$ cat config.mk
export PLATFORM = ihp-sg13g2
export DESIGN_NAME = booth_multiplier
export DESIGN_NICKNAME = d
export VERILOG_FILES = /design/src/rtl/booth_multiplier.sv
export SDC_FILE = /design/constraint.sdc
export NUM_CORES = 1
export LEC_CHECK = 0
export BUFFER_PORTS_ARGS = -buffer_cell sg13g2_buf_2
export CAP_MARGIN = 20
export CELL_PAD_IN_SITES_DETAIL_PLACEMENT = 0
export CELL_PAD_IN_SITES_GLOBAL_PLACEMENT = 1
export CORE_UTILIZATION = 35
export CTS_CLUSTER_SIZE = 7
export DETAILED_ROUTE_END_ITERATION = 8
export GPL_TIMING_DRIVEN = 1
export MAX_ROUTING_LAYER = Metal4
export PLACE_DENSITY_LB_ADDON = 0.2
export SYNTH_ARGS = -nofsm -noshare
export SYNTH_HDL_FRONTEND = slang
export SYNTH_SLANG_ARGS = --single-unit
$ cat constraint.sdc
create_clock -name clock -period 2.59 [get_ports clock]
set_input_delay 0.3885 -clock clock [delete_from_list [all_inputs] [get_ports clock]]
set_output_delay 0.3885 -clock clock [all_outputs]
set_load 0.01 [all_outputs]
$ cat src/rtl/booth_multiplier.sv
// Sequential signed WIDTH x WIDTH multiplier using radix-2 Booth recoding.
// One Booth step per clock; the 2*WIDTH-bit product is presented as HI/LO with a done pulse.
module booth_multiplier #(
  parameter int WIDTH = 32
) (
  input  logic             clock,
  input  logic             clear_n,
  input  logic             start,
  input  logic [WIDTH-1:0] A,
  input  logic [WIDTH-1:0] B,
  output logic [WIDTH-1:0] HI,
  output logic [WIDTH-1:0] LO,
  output logic             busy,
  output logic             done
);

  localparam int CW = (WIDTH > 1) ? $clog2(WIDTH) : 1;

  typedef enum logic {
    IDLE = 1'b0,
    RUN  = 1'b1
  } state_e;

  state_e           state_q, state_d;
  logic [WIDTH-1:0] m_q;
  logic [WIDTH:0]   p_q, p_d;
  logic [WIDTH-1:0] q_q, q_d;
  logic             q1_q, q1_d;
  logic [CW-1:0]    cnt_q;
  logic [WIDTH-1:0] hi_q, lo_q;
  logic             done_q;

  logic [WIDTH:0]   m_sext;
  logic [WIDTH:0]   sum;
  logic             accept;
  logic             last_step;

  // P carries one extra bit so that subtracting the most-negative M cannot overflow.
  always_comb begin
    m_sext = {m_q[WIDTH-1], m_q};
    sum    = p_q;
    case ({q_q[0], q1_q})
      2'b01:   sum = p_q + m_sext;
      2'b10:   sum = p_q - m_sext;
      default: sum = p_q;
    endcase
    p_d  = {sum[WIDTH], sum[WIDTH:1]};
    q_d  = {sum[0], q_q[WIDTH-1:1]};
    q1_d = q_q[0];
  end

  always_ff @(posedge clock or negedge clear_n) begin
    if (!clear_n) begin
      state_q <= IDLE;
    end else begin
      state_q <= state_d;
    end
  end

  always_comb begin
    state_d = state_q;
    case (state_q)
      IDLE:    if (start) state_d = RUN;
      RUN:     if (last_step) state_d = IDLE;
      default: state_d = IDLE;
    endcase
  end

  always_comb begin
    busy      = (state_q == RUN);
    accept    = (state_q == IDLE) && start;
    last_step = (state_q == RUN) && (cnt_q == CW'(WIDTH - 1));
    HI        = hi_q;
    LO        = lo_q;
    done      = done_q;
  end

  // Operands are latched only on an accepted start; a start seen during RUN is ignored.
  always_ff @(posedge clock or negedge clear_n) begin
    if (!clear_n) begin
      m_q    <= '0;
      p_q    <= '0;
      q_q    <= '0;
      q1_q   <= 1'b0;
      cnt_q  <= '0;
      hi_q   <= '0;
      lo_q   <= '0;
      done_q <= 1'b0;
    end else begin
      done_q <= last_step;
      if (accept) begin
        m_q   <= A;
        q_q   <= B;
        p_q   <= '0;
        q1_q  <= 1'b0;
        cnt_q <= '0;
      end else if (state_q == RUN) begin
        p_q   <= p_d;
        q_q   <= q_d;
        q1_q  <= q1_d;
        cnt_q <= cnt_q + CW'(1);
        if (last_step) begin
          hi_q <= p_d[WIDTH-1:0];
          lo_q <= q_d;
        end
      end
    end
  end

endmodule
==> impl_metrics.ini, run 1 <==
[outcome]
status = complete, but fails checks
violations = max-fanout violations, negative setup slack

[detailed_routing]
drt_wl_total_um = 46400
vias = 10300
drtIter0Drc = 421
firstDrtPassIters = 5
drc = 0
antenna_left = 0
wl_per_cell_um = 26.3
avgViaCountPerCell = 5.86

[synth]
synth_fp_nets = 1341
ys_ff_latch = 168
ys_warn_count = 1
yosysSeqAreaShare = 0.425
synth_xor_area_frac = 0.0758
synth_area_per_cell_um2 = 15.2
synth_compound_area_frac = 0.156
muxShareOfSynthArea = 0.0769
synth_area_mm2 = 0.0193
yosysUniqueCellTypes = 33
netlist_instances = 1274
synth_comb_area_leader = simple AND/OR/NAND/NOR gates
synth-simple-area-share = 0.206

[flow_run]
cap_violations = 0

[placement]
dp_hpwl_um = 35700
gp_congestion = 0.658
dp_slack_ps = -401
port_buffers = 132
post-place-cells = 1620

[worst_setup_path]
rr_worst_depth = 23
cp.depth = 23
cp.required_ps = 2850
start_kind = flip-flop
cp.buffers_inverters = 6
worstSetupEndpointType = flip-flop
path_delay_family = compound AO/OA/AOI/OAI gates
cpMaxStageDelayCell = dfrbpq_2
cpPeakStageDelay_ps = 190
setup.worst_path.class = flip-flop to flip-flop
crit_chain = nor4_2 -> buf_2 -> nand3_1 -> buf_4 -> o21ai_1 -> xor2_1 -> buf_2 -> buf_1 -> nand4_1 -> o21ai_1 -> a21oi_1 -> a21oi_2 -> buf_8 -> buf_8 -> a21oi_2 -> o21ai_1 -> nand2_2 -> and3_1 -> o21ai_1 -> a22oi_1 -> nor4_2 -> xor2_1 -> a21o_1
path_max_fanout = 6
crit_arrival_ps = 3210
path_common_cell = o21ai_1

[clock_network]
cts_made_buffers = 49
clock_latency_ps = 380
cts.clk_slew.worst_paths_ps = 30
clockBufferDepth = 3
cts.sinks = 168
root_buffer = buf_8
htree_levels = 5
cts_tree = built

[timing]
fanout_violations = 1
max_freq_mhz = 339
fin_crit_ps = 2950
slew_violations = 0
fin_skew_ps = 8.63
setup_viol = 33
slew_headroom = 0.813
worstMarginPinSlew_ps = 468
timing.final.crit_share = 1.14
rsz0062_at_grt = yes
hold_violations = 0
fin_ws_ps = -362

[layout]
drive_above_1_share = 0.191
layout.cells.non_filler = 1762
fillerInstances = 3354
n_antenna_cell = 0
syn_to_final_growth_pct = 28.4
nNetsFinal = 1823

[grt]
gr-usage-metal4 = 0.00106
grt_pass1_vias = 10900
grt_antenna_before_repair = 0
grt_max_degree = 17
metal2_usage = 0.195
grt_usage = 0.115
grt_util_metal3 = 0.143
overflow = 0
grt_busiest_layer = Metal2
grt_first_pass_wirelength_um = 72500

[die]
die_y_um = 270
die_x_um = 270
rows = 61
start_util = 0.358
well_tap_count = 0
io_pins = 133
core-area_mm2 = 0.0541
die_area_mm2 = 0.0730

[min_path]
hold_depth = 3
hp-class = input pin to flip-flop
==> layer usage <==
metal	up-vias	routed length, um
Metal5	-	0
Metal1	5481	-
Metal4	0	796
Metal2	4696	23900
Metal3	157	21700
==> synth_stat cells <==
library cell,count,area (um^2)
a22oi_1,23,250
o21ai_1,144,1310
buf_2,8,72.6
nor2_1,86,624
nand2b_1,8,72.6
nand3b_1,16,203
and4_1,3,43.5
nor2b_1,51,463
xor2_1,22,319
mux2_1,82,1490
nor3_2,1,16.3
nor4_1,9,98.0
nand2_2,2,21.8
a21oi_1,99,898
nor4_2,4,87.1
a221oi_1,17,247
and3_1,12,152
and2_1,13,118
buf_8,2,47.2
buf_4,3,43.5
or3_1,6,76.2
nor3_1,44,399
buf_1,103,748
xnor2_1,79,1150
inv_1,49,267
or2_1,14,127
or4_1,4,58.1
nand3_1,39,354
a21oi_2,2,29.0
nand4_1,15,163
a21o_1,22,279
nand2_1,124,900
dfrbpq_1,168,8230
==> cells by family after synthesis <==
kind of cell              Yosys count
buffers and inverters             165
muxes                              82
DFF                               168
AOI/OAI and AO/OA                 307
and+or+nand+nor                   451
xor gates and xnor gates          101
==> through the flow <==
stage               TNS, ps  utilization  hold WS (ps)  area [um^2]
finish                -7350        0.459           174        24800
global route         -15340        0.459           133        24800
CTS                   -5370        0.451           133        24400
detailed placement    -7720        0.409           282        22100
global placement      -6800        0.409           285        22100
floorplan             -1270            -           270        19400
==> worst paths after layout <==
kind                           end     from  slack (ps)
setup / recovery           p_q[25]   m_q[1]        -360
hold / removal             m_q[10]    A[10]         170
setup reg to reg           p_q[25]   m_q[1]        -360
hold reg to reg            q_q[24]  q_q[25]         290
max in group asynchronous  m_q[15]  clear_n        1560
min in group asynchronous  q_q[12]  clear_n         320
==> area by class of cell <==
| type | instances | area, um^2 | area share |
|---|---|---|---|
| multi-input cells | 941 | 10300 | 0.415 |
| flip-flops and latches | 168 | 8240 | 0.332 |
| repair buffers | 547 | 4480 | 0.180 |
| clock buffers | 49 | 1500 | 0.0606 |
| inverters | 49 | 269 | 0.0108 |
| clock inverters | 8 | 43.5 | 0.00175 |
==> state kept, by name, indices dropped and copies added (netlist names) <==
register and flops:
HI 32, LO 32, m_q 32, p_q 32
q_q 32, cnt_q 5, busy 1, done 1
q1_q 1
==> layout by cell type, fill, tap and decap left out, drive strengths merged <==
| cell type | count |
|---|---|
| and3 | 12 |
| and2 | 13 |
| inv | 57 |
| dfrbpq | 168 |
| xnor2 | 79 |
| nor3 | 45 |
| or2 | 14 |
| nor4 | 13 |
| nor2 | 86 |
| nand4 | 15 |
| or4 | 4 |
| nand3b | 16 |
| or3 | 6 |
| a22oi | 23 |
| xor2 | 22 |
| and4 | 3 |
| o21ai | 144 |
| nand2 | 126 |
| mux2 | 82 |
| a21o | 22 |
| nand2b | 8 |
| buf | 596 |
| a221oi | 17 |
| nand3 | 39 |
| a21oi | 101 |
| nor2b | 51 |
==> repair_timing <==
item | in CTS | in global routing
hold buffers | 0 | 0
setup endpoints to repair | 34 | 47
resized for setup | 54 | 57
pin swaps | 66 | 88
setup buffers | 66 | 47
cloned | 0 | 0
==> worst reg2reg max path, delay by kind of cell, from the launching register on <==
| family | cells | stage delay (ps) |
|---|---|---|
| DFF | 1 | 190 |
| and+or+nand+nor | 6 | 700 |
| buffers and inverters | 6 | 640 |
| xor gates and xnor gates | 2 | 320 |
| AOI/OAI and AO/OA | 9 | 1010 |
Power of run 1 is left out: the tool's default activity adds up to more than one toggle a clock period on the data nets, which glitch-free logic cannot reach.
==> inputs of run 2 (changes only) <==
==> constraint.sdc (replaced) <==
create_clock -name clock -period 2.59 [get_ports clock]
set_input_delay 0.6475 -clock clock [delete_from_list [all_inputs] [get_ports clock]]
set_output_delay 0.6475 -clock clock [all_outputs]
set_load 0.01 [all_outputs]
==> run 2 against run 1 <==
The flow still finishes with violations (max-fanout violations, negative setup slack). Setup slack gained 2.4 ps. Core utilization shrank 0.94 points. Sequential cell count is the same. Die area is the same. Largest cell class unchanged. Clock-buffer cell count is the same. Hold slack gained 120 ps. Register-to-register slack is essentially flat. Critical path type unchanged. Clock skew grew 15 ps. Fmax is essentially flat.
==> impl_metrics.ini, run 2 (synthesis gave the netlist of run 1 again) <==
[outcome]
status = complete, but fails checks
violations = max-fanout violations, negative setup slack

[clock_network]
root_buffer = buf_8
clockBufferDepth = 3
cts_tree = built
htree_levels = 5
clock_latency_ps = 390
cts_made_buffers = 49
cts.clk_slew.worst_paths_ps = 30
cts.sinks = 168

[worst_setup_path]
cp.required_ps = 2860
cpPeakStageDelay_ps = 220
crit_arrival_ps = 3220
path_max_fanout = 4
setup.worst_path.class = flip-flop to flip-flop
path_common_cell = a21oi_2
worstSetupEndpointType = flip-flop
cpMaxStageDelayCell = nor4_2
start_kind = flip-flop

[layout]
fillerInstances = 3338
regArea_mm2 = 0.00823
syn_to_final_growth_pct = 25.8
n_antenna_cell = 0
nNetsFinal = 1772
final_common_cell = buf_1
drive_above_1_share = 0.182
layout_common_cells = buf_1, buf_2, dfrbpq_1, o21ai_1, nand2_1
multi_input_area_mm2 = 0.0102

[die]
start_util = 0.358
well_tap_count = 0
die_x_um = 270
die_y_um = 270
rows = 61
io_pins = 133
die_area_mm2 = 0.0730
core-area_mm2 = 0.0541

[grt]
grt_usage = 0.112
grt_pass1_vias = 10600
grt_first_pass_wirelength_um = 70100
grt_antenna_before_repair = 0
grt_max_degree = 17
overflow = 0

[placement]
dp_slack_ps = -397
gp_congestion = 0.652
port_buffers = 132
dp_hpwl_um = 35400

[timing]
holdWs_ps = 289
fin_crit_ps = 2950
fin_ws_ps = -359
setup_viol = 34
worstMarginPinSlew_ps = 385
max_freq_mhz = 339
hold_violations = 0
fin_skew_ps = 23.4
slew_headroom = 0.846
fanout_violations = 1
timing.final.crit_share = 1.14
slew_violations = 0
rsz0062_at_grt = yes

[detailed_routing]
drt_wl_total_um = 45100
drc = 0
wl_per_cell_um = 26.4
drtIter0Drc = 434
vias = 10100
avgViaCountPerCell = 5.93
antenna_left = 0
firstDrtPassIters = 4

[min_path]
hp-class = flip-flop to flip-flop

[flow_run]
cap_violations = 0
-- run 2: critical path, delay by kind of cell, from the launching register on --
kind,cells,cell delay (ps)
buffers and inverters,8,800
multiplexers,1,130
AO/OA/AOI/OAI,8,820
flip-flops,1,190
XOR/XNOR,1,130
AND/OR/NAND/NOR,7,800
-- run 2: path summary, 6_finish.rpt --
check                              from  slack [ps]  cells past startpoint       to
worst max-delay path             m_q[0]        -360                     25   HI[24]
worst min-delay path            q_q[12]         290                      2  q_q[11]
worst max register to register   m_q[0]        -360                     25   HI[24]
worst min register to register  q_q[12]         290                      2  q_q[11]
max in group asynchronous       clear_n        1400                      4    LO[0]
min in group asynchronous       clear_n         680                      2  p_q[19]
-- run 2: layout make-up --
cell class / instances / area share
multi-input combinational: 941 / 0.420
clock buffer: 49 / 0.0618
clock inverter: 8 / 0.00179
timing repair buffer: 496 / 0.167
inverter: 49 / 0.0110
sequential: 168 / 0.338
-- run 2: per-layer routing --
layer	vias up	global-route usage	wire, um	share of wire
Metal5	-	-	0	0
Metal3	135	0.142	21700	0.48
Metal1	5372	-	-	-
Metal2	4640	0.185	22500	0.50
Metal4	0	0	887	0.020
-- run 2: through the flow --
| stage | instances | utilization | TNS (ps) | instance area, um^2 |
|---|---|---|---|---|
| floorplan | 1274 | - | -1270 | 19400 |
| global placement | 1617 | 0.409 | -7130 | 22100 |
| detailed placement | 1617 | 0.409 | -8470 | 22100 |
| CTS | 1688 | 0.442 | -6210 | 23900 |
| global route | 1711 | 0.450 | -14170 | 24300 |
| finish | 1711 | 0.450 | -6210 | 24300 |
-- run 2: timing repair --
item                       CTS  global route
hold buffers                 0             0
setup buffers               14            32
pin swaps                   36            72
setup endpoints to repair   36            46
gates resized for setup     28            55
Power of run 2 is left out for the same reason.
==> inputs of run 3 (changes only) <==
Settings changed: PLACE_DENSITY_LB_ADDON 0.2 to 0.1, SLEW_MARGIN from default to 5.
==> run 3 against run 2 <==
The run still ends with max-fanout violations, negative setup slack unresolved. Sequential share of layout area down 0.29 points. Register-to-register slack better by 30 ps. First-iteration DRC count down 15%.
==> impl_metrics.ini, run 3 (synthesis gave the netlist of run 1 again) <==
[outcome]
status = complete, but fails checks
violations = max-fanout violations, negative setup slack

[grt]
grt_max_degree = 17
grt_usage = 0.115
grt_pass1_vias = 10700
grt_first_pass_wirelength_um = 71900
overflow = 0
grt_antenna_before_repair = 0

[worst_setup_path]
cp.required_ps = 2840
setup.worst_path.class = flip-flop to flip-flop
worstSetupEndpointType = flip-flop
crit_arrival_ps = 3180
path_max_fanout = 5
cp.buffers_inverters = 3
cpMaxStageDelayCell = xnor2_1
crit_chain = or4_1 -> nor4_1 -> buf_2 -> nand2_1 -> o21ai_1 -> xnor2_1 -> a21oi_2 -> nor4_2 -> nand3_1 -> buf_2 -> nand4_1 -> nand4_1 -> nand3_1 -> nand3b_1 -> buf_1 -> o21ai_1 -> nand3b_1 -> xor2_1 -> mux2_1
path_delay_family = simple AND/OR/NAND/NOR gates
start_kind = flip-flop
cpPeakStageDelay_ps = 250

[layout]
layout.cells.non_filler = 1731
final_area_mm2 = 0.0245
nNetsFinal = 1792
final_common_cell = buf_1
n_antenna_cell = 0
layout_common_cells = buf_1, buf_2, dfrbpq_1, o21ai_1, nand2_1
utilization = 0.453
syn_to_final_growth_pct = 26.8
drive_above_1_share = 0.180
fillerInstances = 3382

[min_path]
hp-class = flip-flop to flip-flop

[detailed_routing]
drc = 0
wl_metal2_um = 23500
drt_wl_total_um = 46500
wl_metal4_um = 566
wl_per_cell_um = 26.9
firstDrtPassIters = 5
avgViaCountPerCell = 5.82
antenna_left = 0
vias = 10100
drtIter0Drc = 367
metal3_wirelength_um = 22500

[clock_network]
cts.sinks = 168
cts_tree = built
cts_made_buffers = 49
clock_latency_ps = 380
cts.clk_slew.worst_paths_ps = 30
clockBufferDepth = 3
htree_levels = 5
root_buffer = buf_8

[placement]
post-place-cells = 1627
place_area_mm2 = 0.0223
dp_hpwl_um = 36700
gp_congestion = 0.635
port_buffers = 132

[timing]
rsz0062_at_grt = yes
holdWs_ps = 294
fin_skew_ps = 12.8
slew_headroom = 0.839
fin_crit_ps = 2920
max_freq_mhz = 342
hold_violations = 0
worstMarginPinSlew_ps = 404
timing.final.crit_share = 1.13
setup_viol = 36
fin_ws_ps = -333
slew_violations = 0
fanout_violations = 1

[die]
die_y_um = 270
die_x_um = 270
die_area_mm2 = 0.0730
well_tap_count = 0
start_util = 0.358
io_pins = 133
core-area_mm2 = 0.0541
rows = 61

[flow_run]
cap_violations = 0
## run 3: changes by cell type in the layout (fill, tap and decap cells not counted), moves of 6 or more
cell | before | now
nand2_2 | 5 | 11
nand2_1 | 121 | 115
buf_2 | 187 | 175
a21oi_2 | 24 | 18
buf_1 | 298 | 322
a21oi_1 | 77 | 83
## run 3: path summary, 6_finish.rpt
path,startpoint,end,slack (ps),cells past startpoint
worst max-delay path,m_q[9],p_q[30],-330,19
worst min-delay path,q_q[12],q_q[11],290,2
max in group asynchronous,clear_n,q_q[1],1360,4
worst min register to register,q_q[12],q_q[11],290,2
min in group asynchronous,clear_n,q_q[22],690,2
worst max register to register,m_q[9],p_q[30],-330,19
## run 3: area by class of cell
type / instances / area [um^2] / area share
sequential: 168 / 8240 / 0.336
multi-input combinational: 941 / 10200 / 0.416
timing repair buffer: 516 / 4270 / 0.174
clock inverter: 8 / 43.5 / 0.00177
inverter: 49 / 267 / 0.0109
clock buffer: 49 / 1500 / 0.0613
## run 3: tightest hold or removal path: stages, from the launching register on
cell and delay (ps):
dfrbpq_1 190, nand2_1 40, o21ai_1 40
## run 3: metal layers
metal   GRT usage  up-vias  share of wire
Metal1          -     5407              -
Metal2      0.190     4548           0.50
Metal3      0.147      121           0.48
Metal4          0        0          0.012
Metal5          -        -              0
## run 3: timing repair
action                     4_1_cts  5_1_grt
resized for setup               36       50
setup buffers                   43       37
gates cloned                     0        0
setup endpoints to repair       38       48
hold buffers                     0        0
pin swaps                       55       64
## run 3: metrics by stage
| stage | setup TNS [ps] | setup WS, ps |
|---|---|---|
| 6_report | -7320 | -333 |
| 5_1_grt | -16080 | -597 |
| 4_1_cts | -6990 | -293 |
| 3_5_place_dp | -9530 | -389 |
| 3_3_place_gp | -8060 | -361 |
| 2_1_floorplan | -1270 | -206 |
Power of run 3 is left out for the same reason.
